### src/rtl/guess_input.sv
// PS/2 keyboard front end for the hangman game: deserializes scan-code-set-2 frames and
// turns letter/Enter make codes into a one-cycle load pulse with a letter index.
module guess_input #(
  parameter int FILTER_LEN     = 4,
  parameter int TIMEOUT_CYCLES = 50000
) (
  input  logic       clk,
  input  logic       reset,
  input  logic       ps2_clk,
  input  logic       ps2_data,
  output logic       load,
  output logic [4:0] load_x,
  output logic       frame_error
);

  localparam int FW = $clog2(FILTER_LEN + 1);
  localparam int TW = $clog2(TIMEOUT_CYCLES + 1);
  localparam logic [FW-1:0] FILT_MAX = FW'(FILTER_LEN - 1);
  localparam logic [TW-1:0] TIME_MAX = TW'(TIMEOUT_CYCLES - 1);

  typedef enum logic {RX_IDLE, RX_RECV} rx_state_t;
  typedef enum logic [1:0] {DEC_MAKE, DEC_BREAK, DEC_EXT, DEC_EXT_BREAK} dec_state_t;

  logic          clk_s1, clk_s2, data_s1, data_s2;
  logic          filt_clk, fall;
  logic [FW-1:0] filt_cnt;

  rx_state_t     rx_state;
  logic [3:0]    bit_cnt;
  logic [7:0]    shift;
  logic          parity, start_bad;
  logic [TW-1:0] timer;
  logic          byte_valid;
  logic [7:0]    rx_byte;

  dec_state_t    dec_state;
  logic [7:0]    held;
  logic [5:0]    mapped;

  // Two-flop synchronizers, then a level filter: the filtered clock only follows a new
  // level after FILTER_LEN consecutive agreeing samples, so short glitches are swallowed.
  always_ff @(posedge clk) begin
    if (reset) begin
      clk_s1   <= 1'b1;
      clk_s2   <= 1'b1;
      data_s1  <= 1'b1;
      data_s2  <= 1'b1;
      filt_clk <= 1'b1;
      filt_cnt <= '0;
      fall     <= 1'b0;
    end else begin
      clk_s1  <= ps2_clk;
      clk_s2  <= clk_s1;
      data_s1 <= ps2_data;
      data_s2 <= data_s1;
      fall    <= 1'b0;
      if (clk_s2 != filt_clk) begin
        if (filt_cnt == FILT_MAX) begin
          filt_clk <= clk_s2;
          filt_cnt <= '0;
          fall     <= filt_clk & ~clk_s2;
        end else begin
          filt_cnt <= filt_cnt + FW'(1);
        end
      end else begin
        filt_cnt <= '0;
      end
    end
  end

  always_ff @(posedge clk) begin
    if (reset) begin
      rx_state    <= RX_IDLE;
      bit_cnt     <= '0;
      shift       <= '0;
      parity      <= 1'b0;
      start_bad   <= 1'b0;
      timer       <= '0;
      byte_valid  <= 1'b0;
      rx_byte     <= '0;
      frame_error <= 1'b0;
    end else begin
      byte_valid  <= 1'b0;
      frame_error <= 1'b0;
      case (rx_state)
        RX_IDLE: begin
          timer <= '0;
          if (fall) begin
            start_bad <= data_s2;
            bit_cnt   <= 4'd1;
            rx_state  <= RX_RECV;
          end
        end
        RX_RECV: begin
          if (fall) begin
            timer <= '0;
            if (bit_cnt <= 4'd8) begin
              shift   <= {data_s2, shift[7:1]};
              bit_cnt <= bit_cnt + 4'd1;
            end else if (bit_cnt == 4'd9) begin
              parity  <= data_s2;
              bit_cnt <= bit_cnt + 4'd1;
            end else begin
              // Stop bit: accept only with a low start bit, high stop bit and odd parity.
              if (!start_bad && data_s2 && (^{parity, shift})) begin
                byte_valid <= 1'b1;
                rx_byte    <= shift;
              end else begin
                frame_error <= 1'b1;
              end
              rx_state <= RX_IDLE;
            end
          end else if (timer == TIME_MAX) begin
            frame_error <= 1'b1;
            rx_state    <= RX_IDLE;
          end else begin
            timer <= timer + TW'(1);
          end
        end
        default: rx_state <= RX_IDLE;
      endcase
    end
  end

  function automatic logic [5:0] map_code(input logic [7:0] code);
    case (code)
      8'h1C: return {1'b1, 5'd0};
      8'h32: return {1'b1, 5'd1};
      8'h21: return {1'b1, 5'd2};
      8'h23: return {1'b1, 5'd3};
      8'h24: return {1'b1, 5'd4};
      8'h2B: return {1'b1, 5'd5};
      8'h34: return {1'b1, 5'd6};
      8'h33: return {1'b1, 5'd7};
      8'h43: return {1'b1, 5'd8};
      8'h3B: return {1'b1, 5'd9};
      8'h42: return {1'b1, 5'd10};
      8'h4B: return {1'b1, 5'd11};
      8'h3A: return {1'b1, 5'd12};
      8'h31: return {1'b1, 5'd13};
      8'h44: return {1'b1, 5'd14};
      8'h4D: return {1'b1, 5'd15};
      8'h15: return {1'b1, 5'd16};
      8'h2D: return {1'b1, 5'd17};
      8'h1B: return {1'b1, 5'd18};
      8'h2C: return {1'b1, 5'd19};
      8'h3C: return {1'b1, 5'd20};
      8'h2A: return {1'b1, 5'd21};
      8'h1D: return {1'b1, 5'd22};
      8'h22: return {1'b1, 5'd23};
      8'h35: return {1'b1, 5'd24};
      8'h1A: return {1'b1, 5'd25};
      8'h5A: return {1'b1, 5'd26};
      default: return 6'd0;
    endcase
  endfunction

  assign mapped = map_code(rx_byte);

  // held remembers the last make code so typematic repeats of the same key stay silent
  // until its break code arrives; 8'h00 never maps, so it doubles as "nothing held".
  always_ff @(posedge clk) begin
    if (reset) begin
      dec_state <= DEC_MAKE;
      held      <= '0;
      load      <= 1'b0;
      load_x    <= '0;
    end else begin
      load <= 1'b0;
      if (byte_valid) begin
        case (dec_state)
          DEC_MAKE: begin
            if (rx_byte == 8'hF0) begin
              dec_state <= DEC_BREAK;
            end else if (rx_byte == 8'hE0) begin
              dec_state <= DEC_EXT;
            end else if (mapped[5]) begin
              if (rx_byte != held) begin
                load   <= 1'b1;
                load_x <= mapped[4:0];
              end
              held <= rx_byte;
            end
          end
          DEC_BREAK: begin
            if (rx_byte == held) held <= '0;
            dec_state <= DEC_MAKE;
          end
          DEC_EXT: begin
            dec_state <= (rx_byte == 8'hF0) ? DEC_EXT_BREAK : DEC_MAKE;
          end
          default: dec_state <= DEC_MAKE;
        endcase
      end
    end
  end

endmodule
### config.mk
export PLATFORM = ihp-sg13g2
export DESIGN_NAME = guess_input
export DESIGN_NICKNAME = d
export VERILOG_FILES = /design/src/rtl/guess_input.sv
export SDC_FILE = /design/constraint.sdc
export NUM_CORES = 1
export LEC_CHECK = 0
export BUFFER_PORTS_ARGS = -buffer_cell sg13g2_buf_4
export CORE_MARGIN = 25
export CORE_UTILIZATION = 65
export DETAILED_ROUTE_END_ITERATION = 6
export PLACE_DENSITY = 0.92
export SYNTH_ARGS = -nofsm -noshare
export SYNTH_HDL_FRONTEND = slang
export SYNTH_SLANG_ARGS = --single-unit
### constraint.sdc
create_clock -name clk -period 4.4 [get_ports clk]
set_input_delay 0.88 -clock clk [delete_from_list [all_inputs] [get_ports clk]]
set_output_delay 0.88 -clock clk [all_outputs]
set_load 0.005 [all_outputs]
### ihp-sg13g2_excerpts/config.mk
# Some lines of ihp-sg13g2/config.mk
# A value set with ?= is a default, which the design's own settings replace.
export DONT_USE_CELLS += \
sg13g2_lgcp_1 \
sg13g2_sighold \
sg13g2_slgcp_1 \
sg13g2_dfrbp_2
export CORE_MARGIN ?= 17.5
export PLACE_DENSITY ?= 0.65
export MIN_ROUTING_LAYER    ?= Metal2
export MAX_ROUTING_LAYER    ?= Metal5
### ihp-sg13g2_excerpts/tech.lef
# Some lines of ihp-sg13g2/lef/sg13g2_tech.lef
LAYER Metal1
  TYPE ROUTING ;
  DIRECTION HORIZONTAL ;
  PITCH 0.42 ;
  WIDTH 0.16 ;
END Metal1
LAYER Metal2
  TYPE ROUTING ;
  DIRECTION VERTICAL ;
  PITCH 0.48 ;
  WIDTH 0.20 ;
END Metal2
LAYER Metal3
  TYPE ROUTING ;
  DIRECTION HORIZONTAL ;
  PITCH 0.42 ;
  WIDTH 0.20 ;
END Metal3
LAYER Metal4
  TYPE ROUTING ;
  DIRECTION VERTICAL ;
  PITCH 0.48 ;
  WIDTH 0.20 ;
END Metal4
LAYER Metal5
  TYPE ROUTING ;
  DIRECTION HORIZONTAL ;
  PITCH 0.42 ;
  WIDTH 0.20 ;
END Metal5
# Some lines of ihp-sg13g2/lef/sg13g2_stdcell.lef
SITE CoreSite
  CLASS CORE ;
  SIZE 0.48 BY 3.78 ;
END CoreSite
### ihp-sg13g2_excerpts/setRC.tcl
# Some lines of ihp-sg13g2/setRC.tcl
# kohm/um and pF/um, for estimates until the routed wires are extracted.
set_layer_rc -layer Metal2 -resistance 2.53519E-03 -capacitance 1.69121E-04
set_layer_rc -layer Metal3 -resistance 1.54329E-03 -capacitance 1.82832E-04
set_layer_rc -layer Metal4 -resistance 6.31424E-04 -capacitance 1.66454E-04
set_layer_rc -layer Metal5 -resistance 6.84051E-04 -capacitance 8.57431E-05
set_wire_rc -signal -resistance 2.07259E-03 -capacitance 1.73072E-04
set_wire_rc -clock -resistance 2.48603E-03 -capacitance 1.44812E-04
### ihp-sg13g2_excerpts/cells.lib
/* Excerpt of the cell library that the flow read, with its values unchanged. Cells: for some kinds
   of gate, the type with the most instances after synthesis of the first run. Some cells of the
   worst setup path after layout of the first run are included. Some of that path's arcs have their
   delay table, with only the index points near the path's slews and loads. Where several tables fit
   an arc's edges, the slowest sets its delay; tables that set no delay on this path are left out.
   Everything else is left out. */
/* ihp-sg13g2/lib/sg13g2_stdcell_typ_1p20V_25C.lib */
library (sg13g2_stdcell_typ_1p20V_25C) {
  delay_model : table_lookup;
  capacitive_load_unit (1,pf);
  leakage_power_unit : "1pW";
  time_unit : "1ns";
  voltage_unit : "1V";
  input_threshold_pct_fall : 50;
  input_threshold_pct_rise : 50;
  nom_temperature : 25;
  nom_voltage : 1.2;
  output_threshold_pct_fall : 50;
  output_threshold_pct_rise : 50;
  slew_lower_threshold_pct_fall : 20;
  slew_lower_threshold_pct_rise : 20;
  slew_upper_threshold_pct_fall : 80;
  slew_upper_threshold_pct_rise : 80;
  operating_conditions (sg13g2_stdcell_typ_1p20V_25C) {
    process : 1;
    temperature : 25;
    voltage : 1.2;
  }
  lu_table_template (TIMING_DELAY_7x7ds1) {
    variable_1 : input_net_transition;
    variable_2 : total_output_net_capacitance;
  }
  cell (sg13g2_a221oi_1) {
    area : 14.5152;
    pin (Y) {
      direction : "output";
      function : "!((A1*A2)+(B1*B2)+C1)";
      timing () {
        related_pin : "A2";
        timing_sense : negative_unate;
        timing_type : combinational;
        when : "(A1 * B1 * !B2 * !C1)";
        cell_rise (TIMING_DELAY_7x7ds1) {
          index_1 ("0.0186, 0.0966, 0.174");
          index_2 ("0.001, 0.0234, 0.039");
          values ( \
            "0.118621, 0.318279, 0.455509", \
            "0.148888, 0.349803, 0.48724", \
            "0.16945, 0.373222, 0.510878" \
          );
        }
      }
    }
    pin (A1) {
      direction : "input";
      capacitance : 0.00296655;
    }
    pin (A2) {
      direction : "input";
      capacitance : 0.00300247;
    }
    pin (B1) {
      direction : "input";
      capacitance : 0.00292453;
    }
    pin (B2) {
      direction : "input";
      capacitance : 0.00302059;
    }
    pin (C1) {
      direction : "input";
      capacitance : 0.0028559;
    }
  }
  cell (sg13g2_buf_1) {
    area : 7.2576;
    pin (X) {
      direction : "output";
      function : "A";
      timing () {
        related_pin : "A";
        timing_sense : positive_unate;
        timing_type : combinational;
        cell_rise (TIMING_DELAY_7x7ds1) {
          index_1 ("0.0186, 0.0966, 0.174, 0.3294");
          index_2 ("0.0234, 0.039");
          values ( \
            "0.115315, 0.158891", \
            "0.149228, 0.192875", \
            "0.170779, 0.214343", \
            "0.202704, 0.246186" \
          );
        }
      }
    }
    pin (A) {
      direction : "input";
      capacitance : 0.00226339;
    }
  }
  cell (sg13g2_dfrbpq_1) {
    area : 48.9888;
    cell_leakage_power : 510.516;
    pin (Q) {
      direction : "output";
      function : "IQ";
      timing () {
        related_pin : "CLK";
        timing_sense : non_unate;
        timing_type : rising_edge;
        cell_rise (TIMING_DELAY_7x7ds1) {
          index_1 ("0.0186, 0.0966");
          index_2 ("0.001, 0.0234");
          values ( \
            "0.156312, 0.221556", \
            "0.193883, 0.259702" \
          );
        }
      }
    }
    pin (CLK) {
      direction : "input";
      capacitance : 0.00276968;
    }
    pin (D) {
      direction : "input";
      capacitance : 0.00141962;
    }
    pin (RESET_B) {
      direction : "input";
      capacitance : 0.00508666;
    }
    ff (IQ,IQN) {
      clear : "RESET_B'";
      clocked_on : "CLK";
      next_state : "D";
    }
  }
  cell (sg13g2_mux4_1) {
    area : 38.1024;
    pin (X) {
      direction : "output";
      function : "(A0*(!S0*!S1))+(A1*(S0*!S1))+(A2*(!S0*S1))+(A3*(S0*S1))";
      timing () {
        related_pin : "S1";
        timing_sense : positive_unate;
        timing_type : combinational;
        when : "(!A1 * A3 * S0)";
        cell_fall (TIMING_DELAY_7x7ds1) {
          index_1 ("0.0186, 0.0966, 0.174");
          index_2 ("0.001, 0.0234");
          values ( \
            "0.087241, 0.165838", \
            "0.116215, 0.194721", \
            "0.136318, 0.21581" \
          );
        }
      }
    }
    pin (A0) {
      direction : "input";
      capacitance : 0.0027824;
    }
    pin (A1) {
      direction : "input";
      capacitance : 0.00275974;
    }
    pin (A2) {
      direction : "input";
      capacitance : 0.00278105;
    }
    pin (A3) {
      direction : "input";
      capacitance : 0.00284281;
    }
    pin (S0) {
      direction : "input";
      capacitance : 0.00824878;
    }
    pin (S1) {
      direction : "input";
      capacitance : 0.00501805;
    }
  }
  cell (sg13g2_nand2_1) {
    area : 7.2576;
    cell_leakage_power : 81.2456;
    pin (Y) {
      direction : "output";
      function : "!(A*B)";
    }
    pin (A) {
      direction : "input";
      capacitance : 0.00288593;
    }
    pin (B) {
      direction : "input";
      capacitance : 0.00297812;
    }
  }
  cell (sg13g2_nand2b_1) {
    area : 9.072;
    pin (Y) {
      direction : "output";
      function : "!(!A_N*B)";
      timing () {
        related_pin : "A_N";
        timing_sense : positive_unate;
        timing_type : combinational;
        cell_rise (TIMING_DELAY_7x7ds1) {
          index_1 ("0.0966, 0.174");
          index_2 ("0.001, 0.0234");
          values ( \
            "0.0854411, 0.151485", \
            "0.106475, 0.173123" \
          );
        }
      }
    }
    pin (A_N) {
      direction : "input";
      capacitance : 0.00224218;
    }
    pin (B) {
      direction : "input";
      capacitance : 0.00302537;
    }
  }
  cell (sg13g2_nor2_1) {
    area : 7.2576;
    cell_leakage_power : 82.9235;
    pin (Y) {
      direction : "output";
      function : "!(A+B)";
      timing () {
        related_pin : "B";
        timing_sense : negative_unate;
        timing_type : combinational;
        cell_rise (TIMING_DELAY_7x7ds1) {
          index_1 ("0.0966, 0.174, 0.3294");
          index_2 ("0.0234, 0.039");
          values ( \
            "0.203188, 0.293381", \
            "0.236449, 0.327929", \
            "0.294866, 0.395804" \
          );
        }
      }
    }
    pin (A) {
      direction : "input";
      capacitance : 0.00304068;
    }
    pin (B) {
      direction : "input";
      capacitance : 0.00291906;
    }
  }
  cell (sg13g2_xor2_1) {
    area : 14.5152;
    pin (X) {
      direction : "output";
      function : "(A^B)";
      timing () {
        related_pin : "A";
        timing_sense : non_unate;
        timing_type : combinational;
        cell_fall (TIMING_DELAY_7x7ds1) {
          index_1 ("0.0966, 0.174, 0.3294");
          index_2 ("0.001, 0.0234, 0.039");
          values ( \
            "0.0733045, 0.176361, 0.240873", \
            "0.0923282, 0.208669, 0.275815", \
            "0.118799, 0.262004, 0.336922" \
          );
        }
      }
    }
    pin (A) {
      direction : "input";
      capacitance : 0.00574527;
    }
    pin (B) {
      direction : "input";
      capacitance : 0.00513561;
    }
  }
}
# Word level (Yosys, flattened, before mapping)
# Memory sizes are Yosys's and may differ from the RTL's. A register that Yosys moved wholly into a read port is not among the register bits.
# Cells that the tools add are included.
# classes
n_addsub	3
multipliers	0
muxes	33
reduce_logical	20
div_mod_pow	0
n_shift	0
magnitude_cmp	1
eq_ne	19
bitwise_logic	13
# ops
op	n
$mux W16	2
$mux W8	4
$pmux W16 S2	1
$add A16 B1 Y16 const B	1
$eq A16 B16 Y1 const B	1
$eq A8 B8 Y1 const B	2
$mux W4	4
$pmux W8 S2	1
$mux W7	2
$mux W1	12
$ne A2 B2 Y1 const B	6
$not A1 Y1	12
$reduce_and A6 Y1	2
$reduce_xor A9 Y1	1
$eq A8 B8 Y1	1
$ne A8 B8 Y1	1
$pmux W4 S2	1
$mux W2	3
$mux W6	1
$ne A3 B3 Y1 const B	2
$reduce_and A2 Y1	3
$reduce_and A3 Y1	2
$reduce_or A3 Y1	2
$reduce_or A6 Y1	1
other kinds (20)	21
# word_totals
register_bits	66
latchBits	0
input_bits	4
ramBits	0
rom_bits	768
out_inout_bits	7
n_memories	1
wordCells	110
# memory_table
name	depth	word_bits	read_ports	rd_clocked_by_memory_dff	write_ports	line	rtl
(no name shown)	128	6	1	1	0	126	case (code)

# Longest topological paths before layout
# Gate-level depths: netlist of the first run.
# logic_depth
word_depth	7
depth_mapped	13
ltp_nobuf	9

# Worst setup path after synthesis of the first run
# No wires, ideal clock.
# synth_path
kind	input port to flip-flop
from	input reset
to	register with a tool-made name
required_time_ps	4278
setup_ps	122
cell_stages	8
path_buffers	2
arrival_ps	1778
slack_ps	2500
path_cell_list	buf_1 -> buf_1 -> nor3_1 -> o21ai_1 -> a221oi_1 -> o21ai_1 -> a221oi_1 -> nand3b_1
# synth_lines
item	line	rtl
start, declared	8	input logic reset,

# Cells and area after synthesis of the first run, for the excerpt's cell types
# synth_cell_usage
cell_type	n	total_area_um2
dfrbpq_1	72	3527.2
nand2_1	58	420.9
nor2_1	50	362.9
buf_1	34	246.8
nand2b_1	27	244.9
xor2_1	11	159.7
a221oi_1	6	87.1
mux4_1	1	38.1
types not in the excerpt (25)	257	2753.8
total	516	7841.3

# Worst setup path after layout of the first run, arc by arc
# With extracted wires. A load is pins plus wire; the timer also models wire resistance, so a delay can differ from the table's value at that load.
# layout_launch
kind	flip-flop to flip-flop
launch_clk_at_ns	0.3310
# layout_arcs
cell_type	pins	edges	wire_delay_in_ns	input_slew_ns	fanout	load_cap_pF	cell_delay_ns	out_arrival_ns
dfrbpq_1	CLK->Q	rise->rise	0.0000	0.0334	5	0.0174	0.2113	0.5424
buf_1	A->X	rise->rise	0.0001	0.0787	6	0.0249	0.1454	0.6879
nand2b_1	A_N->Y	rise->rise	0.0002	0.1077	3	0.0128	0.1234	0.8114
nand2_1	B->Y	rise->fall	0.0001	0.0762	3	0.0168	0.1253	0.9368
xnor2_1	A->Y	fall->rise	0.0001	0.1098	2	0.0155	0.1746	1.1115
xor2_1	A->X	rise->fall	0.0002	0.1573	6	0.0230	0.1997	1.3114
nor2_1	B->Y	fall->rise	0.0001	0.1612	6	0.0262	0.2468	1.5583
buf_1	A->X	rise->rise	0.0004	0.2354	8	0.0337	0.2119	1.7706
buf_1	A->X	rise->rise	0.0002	0.1437	7	0.0387	0.2044	1.9753
mux2_1	S->X	rise->fall	0.0009	0.1632	1	0.0089	0.2136	2.1898
mux4_1	S1->X	fall->fall	0.0001	0.0509	1	0.0037	0.1087	2.2986
a221oi_1	A2->Y	fall->rise	0.0000	0.0423	1	0.0058	0.1707	2.4694
o21ai_1	B1->Y	rise->fall	0.0001	0.1410	1	0.0038	0.0735	2.5429
# layout_capture
arrival_ns	2.5429
required_time_ns	4.6121
slack_ns	2.0692

==> results of run 1 <==
registers in the layout (all words and copies together), names as in the netlist, 2 cells and up, named ones only:
name,count
load_x,5
timer,16
dec_state,2
filt_cnt,3
rx_byte,8
bit_cnt,4
shift,8
held,8
metrics by stage:
step | std cells | utilization, % | setup WS [ps] | power, W | area [um^2]
6_report | 610 | 76.1 | 2070 | 0.00137 | 8770
5_1_grt | 610 | 76.1 | 1910 | 0.00141 | 8770
4_1_cts | 610 | 76.1 | 2110 | 0.00137 | 8770
3_5_place_dp | 585 | 72.3 | 2140 | 0.000911 | 8340
3_3_place_gp | 585 | 72.3 | 2300 | 0.000911 | 8340
2_1_floorplan | 587 | - | 2500 | 0.000906 | 8360
area by class of cell:
class                      count  area, um^2
sequential                    72        3530
timing repair buffer          42         377
clock inverter                 8        43.5
clock buffer                  17         392
multi-input combinational    385        3830
fill                         502        2760
tie                           72         523
inverter                      14        76.2
report_power, final:
part	internal, W	total, W	switching (W)
combinational	0.00000496	0.0000205	0.0000155
sequential	0.000882	0.000883	0.000000671
clock	0.000279	0.000463	0.000184
total	0.00117	0.00137	0.000200
final timing paths:
path / startpoint / end / depth (start not counted)
worst max-delay path: shift[2] / register / 12
worst min-delay path: filt_cnt[2] / fall / 1
worst max register to register: shift[2] / register / 12
worst min register to register: filt_cnt[2] / fall / 1
cells in the final DEF, fill, tap and decap left out, types with 20 or more instances in the layout:
cell type / synthesis / routed
nor2_1: 50 / 50
a21oi_1: 42 / 42
dfrbpq_1: 72 / 72
nor3_1: 20 / 20
tiehi: 1 / 72
buf_1: 34 / 32
nand2_1: 58 / 58
nand3_1: 25 / 25
nand2b_1: 27 / 27
nor2b_1: 23 / 23
inv_1: 14 / 22
xnor2_1: 23 / 23
worst register-to-register path, delay by kind of cell (launching register included):
family / cells / stage delay [ps]
xor gates and xnor gates: 2 / 370
muxes: 2 / 320
buffers and inverters: 3 / 560
AOI/OAI and AO/OA: 2 / 240
DFF: 1 / 210
and+or+nand+nor: 3 / 500
routing by layer:
layer | up-vias | part of all wire [%]
Metal2 | 1629 | 50
Metal5 | - | 0.79
Metal4 | 17 | 9.7
Metal1 | 1911 | -
Metal3 | 249 | 40
cell families after synthesis:
group / count (synthesis) / synth area share (%)
buffers and inverters: 58 / 6.04
muxes: 17 / 4.19
and+or+nand+nor: 251 / 27.9
AOI/OAI and AO/OA: 83 / 10.5
other: 1 / 0.0926
xor gates and xnor gates: 34 / 6.29
DFF: 72 / 45.0
==> run summary, run 1 <==
CP top delay family: buffers and inverters
Most used cell, CP: buf_1
DRT Metal2 WL: 6730 um
CTS tree: done
Metal4 WL: 1310 um
Max-fanout violation count: 1
Clock skew: 5.42 ps
Crit. End Element: register
Routed via count: 3806
Worst path bufs/invs: 3
Residual DRC count: 0
Hold WS: 275 ps
Io pins: 11
RSZ-0062 raised after global routing: no
Fraction of the yosys area taken by sequential cells: 45.0%
Total CTS buffers: 17
Share of layout cells above drive strength 1: 4.75%
Synth area leaders: dfrbpq_1 45%, nand2_1 5.4%, a21oi_1 4.9%
Grt total ovfl: 0
Global-route track usage on Metal2: 19.6%
Failing checks: fanout limit
Postcts setup bufs: 0
Global Route Metal3 Usage: 10.8%
Worst-path clk slew: 40 ps
Fmax: 0.429 GHz
Via-per-instance ratio: 6.24
Period utilization: 53.0%
Die X: 160 um
# Taps: 0
Gr usage total: 7.52%
Vias in the first global route: 3746
Synth Flop Type: dfrbpq_1
Pleak: 218 nW
Largest net degree at the start of global routing: 17
Synthesized area: 7840 um^2
Placer Congestion: 0.549
Htree depth: 4
Status: complete, but fails checks
Max clock buf depth: 2
CORE AREA: 11500 um^2
Metal3 WL post-DR: 5330 um
CTS sink count: 72
Die height: 160 um
Crit path DAT: 2540 ps
Synth Area per Inst: 15.2 um^2
Wirelength, routed: 13500 um
Metal4 GRT Util: 0.714%
Clock period minus worst slack: 2330 ps
Crit path launch type: register
Syn-to-layout area delta: 11.9%
First-pass GRT wire length: 22600 um
Maximum vdd drop: 2.34 mV
Worst-Margin Slew: 376 ps
Nets: 608
Synth warnings: 1
Flop2flop setup slack: 2070 ps
Hold buffer count at cts: 0
HP Class: register to register
Critical path peak fanout: 8
Post-synth top area share: 45.0%
Gr busiest metal: Metal2
Setup Total Neg Slack: 0 ps
Worst rel slew slack: 85.0%
FF+latch count, synth: 72
PortBufs: 10
Mapped Cells: 516
Commonest cells post-synth: 72 x dfrbpq_1, 58 x nand2_1, 50 x nor2_1, 42 x a21oi_1, 34 x buf_1
Initial DRC Count: 358
First drt pass iteration count: 5
Power density cells: 156 nW/um^2
HPWL after detailed placement: 10200 um
Hold Fails Final Rpt: 0
Slowest cell on the critical path: nor2_1
Latest clock arrival within the worst-skew pair: 330 ps
WL per Instance: 22.1 um
Die ar.: 25500 um^2
Required time of the critical path: 4610 ps
Initial Util: 68.0%
Setup Crit Path Kind: register to register
CP Cell Sequence: buf_1, nand2b_1, nand2_1, xnor2_1, xor2_1, nor2_1, buf_1, buf_1, mux2_1, mux4_1, a221oi_1, o21ai_1
Number of diodes: 0
Maximum capacitance violations: 0
Fin. max-slew vios: 0
Post-DRT Antenna Nets: 0
Synth unique cells: 33
CP max stage delay: 250 ps
Initial antenna violation count: 0
Row cnt: 28
Final setup fails: 0
Largest area contributor in the netlist: dfrbpq_1
CTS Root Cell: buf_4
Count leader, synth: dfrbpq_1
Resized Gates After CTS: 0
Note: power is estimated with default switching activity, not from simulation.
==> run 2: changes to the inputs <==
ABC_AREA = 1   (was unset)
CORE_UTILIZATION = 55   (was 65)
PLACE_DENSITY = 0.85   (was 0.92)
clock period = 2.09 ns   (was 4.4 ns; I/O delays follow)
==> run 2 against run 1 <==
- the run still ends with fanout limit unresolved
- critical path depth is 6 higher
- worst setup slack worse by 2000 ps
- core utilization is 7.4 points lower
- global-route usage is 1.7 points lower
- die area is 0.98% higher
- sequential power is 110% higher
- routed wire length is 20% lower
- synthesized cell count is 13% lower
- sequential cell count stayed put
- register-to-register slack worse by 2000 ps
- design area is 9.0% lower
- combinational power is 98% higher
==> run summary, run 2 <==
Worst-Margin Slew: 391 ps
Io pins: 11
Synth Area per Inst: 15.0 um^2
Period utilization: 96.5%
Htree depth: 4
Fmax: 0.496 GHz
Hold EP: data_s1
CTS Root Cell: buf_4
Latest clock arrival within the worst-skew pair: 340 ps
Fill cells: 547
Worst-path clk slew: 30 ps
Crit path launch type: register
Power density cells: 358 nW/um^2
Residual DRC count: 0
Largest area contributor in the netlist: dfrbpq_1
Grt total ovfl: 0
Synth warnings: 1
Die ar.: 25800 um^2
Compound-Gate Fraction of Synth Area: 10.3%
FF+latch count, synth: 72
Pleak: 271 nW
First-pass GRT wire length: 17700 um
Post-DRT Antenna Nets: 0
Row cnt: 28
Maximum capacitance violations: 0
Initial antenna violation count: 0
Synth area leaders: dfrbpq_1 52%, nand2_1 7.8%, inv_1 5.2%
Number of diodes: 0
Worst R2R Path Depth: 18
Max clock buf depth: 2
Gr usage total: 5.82%
Wirelength, routed: 10700 um
# Taps: 0
Metal4 WL: 569 um
Largest family of logic cells by synthesized area: simple AND/OR/NAND/NOR gates
PortBufs: 10
XOR/XNOR Fraction of Synth Area: 3.88%
Syn-to-layout area delta: 18.7%
Simple-gate share of the synthesized area: 26.8%
Routed via count: 3160
Max-fanout violation count: 1
Placed cells: 534
Synthesized area: 6730 um^2
Flop2flop setup slack: 70 ps
CTS sink count: 72
Post-synth top area share: 52.4%
Status: complete, but fails checks
Clock skew: 11.1 ps
Most frequent cells in the layout: 72 x inv_1, 72 x tiehi, 71 x nand2_1
Metal3 WL post-DR: 4470 um
Number of flip-flops under the largest register name: 16
Crit. End Element: register
Commonest cells post-synth: 72 x dfrbpq_1, 72 x nand2_1, 64 x inv_1, 41 x nor2_1, 32 x o21ai_1
Worst rel slew slack: 84.4%
Maximum vdd drop: 14.6 mV
Fin. max-slew vios: 0
HP Start: ps2_data
DRT Metal2 WL: 5710 um
Top reg by flops: timer
Via-per-instance ratio: 5.51
Initial DRC Count: 244
Setup Crit Path Kind: register to register
HPWL after detailed placement: 7970 um
Failing checks: fanout limit
Hold Crit Depth: 2
Vias in the first global route: 3154
Crit path DAT: 2230 ps
Critical path peak fanout: 7
Synth unique cells: 30
WL per Instance: 18.7 um
Hold buffer count at cts: 0
Synth Flop Type: dfrbpq_1
Final non-filler cell total: 574
Critical R2R Launch: shift[3]
Nets: 572
Top routing layer used: Metal4
Hold WS: 245 ps
Die height: 161 um
Fraction of the yosys area taken by sequential cells: 52.4%
Clock period minus worst slack: 2020 ps
First drt pass iteration count: 4
Post-synthesis mux area share: 0%
Mapped Cells: 449
HP Class: primary input to register
Largest net degree at the start of global routing: 17
Placer Congestion: 0.473
Die X: 161 um
Required time of the critical path: 2300 ps
CTS tree: done
Total CTS buffers: 17
Initial Util: 57.8%
Hold Fails Final Rpt: 0
CORE AREA: 11600 um^2
Final setup fails: 0
Share of layout cells above drive strength 1: 9.93%
==> run 2: area by class of cell <==
cell class                      instances  area [um^2]  area share, %
Multi-Input combinational cell        301         2780           34.8
Tie cell                               72          523           6.54
Timing Repair Buffer                   40          368           4.61
Inverter                               64          348           4.36
Clock buffer                           17          392           4.91
Sequential cell                        72         3530           44.2
Clock inverter                          8         43.5          0.545
==> run 2: repair_timing <==
action	in CTS	in global routing
endpoints found under the setup margin	0	8
gates resized for setup	0	10
setup buffers	0	15
==> run 2: cells by family (layout without fill, tap and decap cells) <==
logic type             Yosys count  in the layout
other                            1             72
XOR/XNOR                        18             18
buffers and inverters           75            129
flip-flops                      72             72
AO/OA/AOI/OAI                   73             73
AND/OR/NAND/NOR                210            210
==> run 2: layer usage <==
layer	global-route usage [%]	up-vias
Metal3	8.91	108
Metal1	-	1689
Metal2	14.9	1363
Metal4	0.122	0
Metal5	0	-
==> run 2: worst max path at each step <==
stage,start,end,slack [ps]
global placement,shift[7],register,190
floorplan,shift[7],register,380
global route,shift[3],register,-80
detailed placement,shift[7],register,70
CTS,shift[7],register,50
finish,shift[3],register,70
==> run 2: critical path: stages (launching register included) <==
cell and delay, ps:
dfrbpq_1 230, xnor2_1 120, nand2_1 90, nand2_1 60, nand2_2 50, nand2_1 50, nand2_2 60, nand2_2 50
nand3_1 150, buf_2 150, nand2_2 40, nand3_1 180, nor2_2 140, nand2_2 130, nand2_1 90, nand3_1 140
nand2_2 70, a21oi_2 40, o21ai_1 50
==> run 2: through the flow <==
stage / setup TNS [ps] / total power, W / utilization, % / instance area (um^2) / setup WS [ps]
final: 0 / 0.00286 / 68.6 / 7990 / 73.2
after global routing: -340 / 0.00295 / 68.6 / 7990 / -83.6
after CTS: 0 / 0.00288 / 67.4 / 7850 / 53.4
after detailed placement: 0 / 0.00192 / 63.7 / 7410 / 65.4
after global placement: 0 / 0.00191 / 63.7 / 7410 / 191
after floorplan: 0 / 0.00190 / - / 7240 / 381
==> run 2: where the power goes <==
part	switching [W]	internal, W
logic	0.0000318	0.00000868
registers	0.00000117	0.00186
clock network	0.000371	0.000588
==> run 3: changes to the inputs <==
BUFFER_PORTS_ARGS = -buffer_cell sg13g2_buf_2   (was -buffer_cell sg13g2_buf_4)
==> run 3 against run 2 <==
- the flow still finishes with violations (fanout limit)
- combinational power decreased by 3%
- clock power fell by 1%
- sequential share of layout area is 0.50 points higher
- routed wire length shrank 1.6%
- maximum frequency up 4.0%
- sequential cell count stayed put
- cell count shrank 0.70%
- global-route usage barely moved
- count of clock-buffer cells in the layout is the same
==> run summary, run 3 (same netlist as run 2, synthesis figures left out) <==
Row cnt: 28
CP Cell Sequence: xor2_1, nand2_1, nand2_1, nand2_2, nand2_1, nand2_1, nand2_2, nand3_1, buf_2, nand2_2, nand3_1, nor2_2, nand2_2, nor3_2, a21oi_1, o21ai_1, nand2_1, nand2_1
Maximum capacitance violations: 0
# Taps: 0
Largest net degree at the start of global routing: 17
Worst R2R Path Depth: 18
Total CTS buffers: 17
Status: complete, but fails checks
Gr usage total: 5.85%
CP top delay family: simple AND/OR/NAND/NOR gates
Reg power frac: 65.3%
Die ar.: 25800 um^2
Residual DRC count: 0
Critical path peak fanout: 6
Maximum vdd drop: 5.94 mV
Wirelength, routed: 10600 um
Crit path launch type: register
Internal: 0.00245 W
Crit path DAT: 2150 ps
HP Class: primary input to register
Power density cells: 360 nW/um^2
Design Power: 0.00285 W
Hold WS: 247 ps
Clock skew: 7.53 ps
Setup Crit Path Kind: register to register
Worst rel slew slack: 85.7%
Setup WS post-layout: 151 ps
Vias in the first global route: 3101
Crit. path cell count: 18
Most used cell, CP: nand2_1
Initial antenna violation count: 0
Worst path bufs/invs: 1
Max-fanout violation count: 1
Gate power share: 1.4%
CTS tree: done
Top reg by flops: timer
CP max stage delay: 210 ps
Pleak: 268 nW
CTS Root Cell: buf_4
Worst-path clk slew: 30 ps
Initial DRC Count: 180
Number of flip-flops under the largest register name: 16
Failing checks: fanout limit
HPWL after detailed placement: 8030 um
Crit. End Element: register
Initial Util: 57.8%
Number of diodes: 0
Switch share: 13.8%
Die X: 161 um
Hold Fails Final Rpt: 0
Via-per-instance ratio: 5.49
Io pins: 11
Worst-Margin Slew: 359 ps
Period utilization: 92.8%
Flop2flop setup slack: 150 ps
Post-DRT Antenna Nets: 0
WL per Instance: 18.6 um
Slowest cell on the critical path: dfrbpq_2
Nets: 568
FF/Latch Area: 3530 um^2
Placer Congestion: 0.482
Final setup fails: 0
Clock period minus worst slack: 1940 ps
Htree depth: 4
Max clock buf depth: 2
Setup Total Neg Slack: 0 ps
Multi-input logic area: 2770 um^2
Die height: 161 um
Latest clock arrival within the worst-skew pair: 340 ps
Hold Crit Depth: 2
Required time of the critical path: 2310 ps
Clock power frac: 33.3%
Post-Place Worst Slack: 113 ps
Fill cells: 577
CTS sink count: 72
Util after Layout: 67.9%
Switching pwr: 0.000394 W
First-pass GRT wire length: 17600 um
Share of layout cells above drive strength 1: 10.2%
Most frequent cells in the layout: 72 x nand2_1, 72 x inv_1, 72 x tiehi
Routed via count: 3131
PortBufs: 10
Fmax: 0.516 GHz
Syn-to-layout area delta: 17.4%
Grt total ovfl: 0
CORE AREA: 11600 um^2
First drt pass iteration count: 4
Fin. max-slew vios: 0
[run 3: power by group through the flow]
stage          Sequential [W]  Combinational, W  Clock (W)
3_5_place_dp          0.00188         0.0000360          0
3_3_place_gp          0.00188         0.0000353          0
4_1_cts               0.00186         0.0000363   0.000969
2_1_floorplan         0.00188         0.0000271          0
5_1_grt               0.00186         0.0000449    0.00103
6_report              0.00186         0.0000392   0.000949
[run 3: area by class of cell]
class / instances / area share (%)
clock buffer: 17 / 4.96
multi-input combinational: 301 / 35.1
inverter: 64 / 4.41
sequential: 72 / 44.7
timing repair buffer: 36 / 3.67
tie: 72 / 6.61
clock inverter: 8 / 0.551
[run 3: worst paths after layout]
path / start / end
worst max register to register: shift[3] / register
worst min-delay path: ps2_data / data_s1
worst min register to register: filt_cnt[0] / filt_cnt[0]
worst max-delay path: shift[3] / register
[run 3: metrics by stage]
stage,std cells,instance area [um^2]
after floorplan,520,7240
after global placement,534,7360
after detailed placement,534,7360
after CTS,559,7790
after global routing,570,7900
final,570,7900
[run 3: routing by layer]
layer	GRT usage (%)	up-vias	wire, um
Metal1	-	1687	-
Metal2	15.5	1352	5940
Metal3	8.67	92	4200
Metal4	0	0	438
Metal5	0	-	0
[run 3: timing repair]
action	4_1_cts	5_1_grt
setup buffers	0	11
setup endpoints to repair	0	7
hold buffers	0	0
resized for setup	0	10
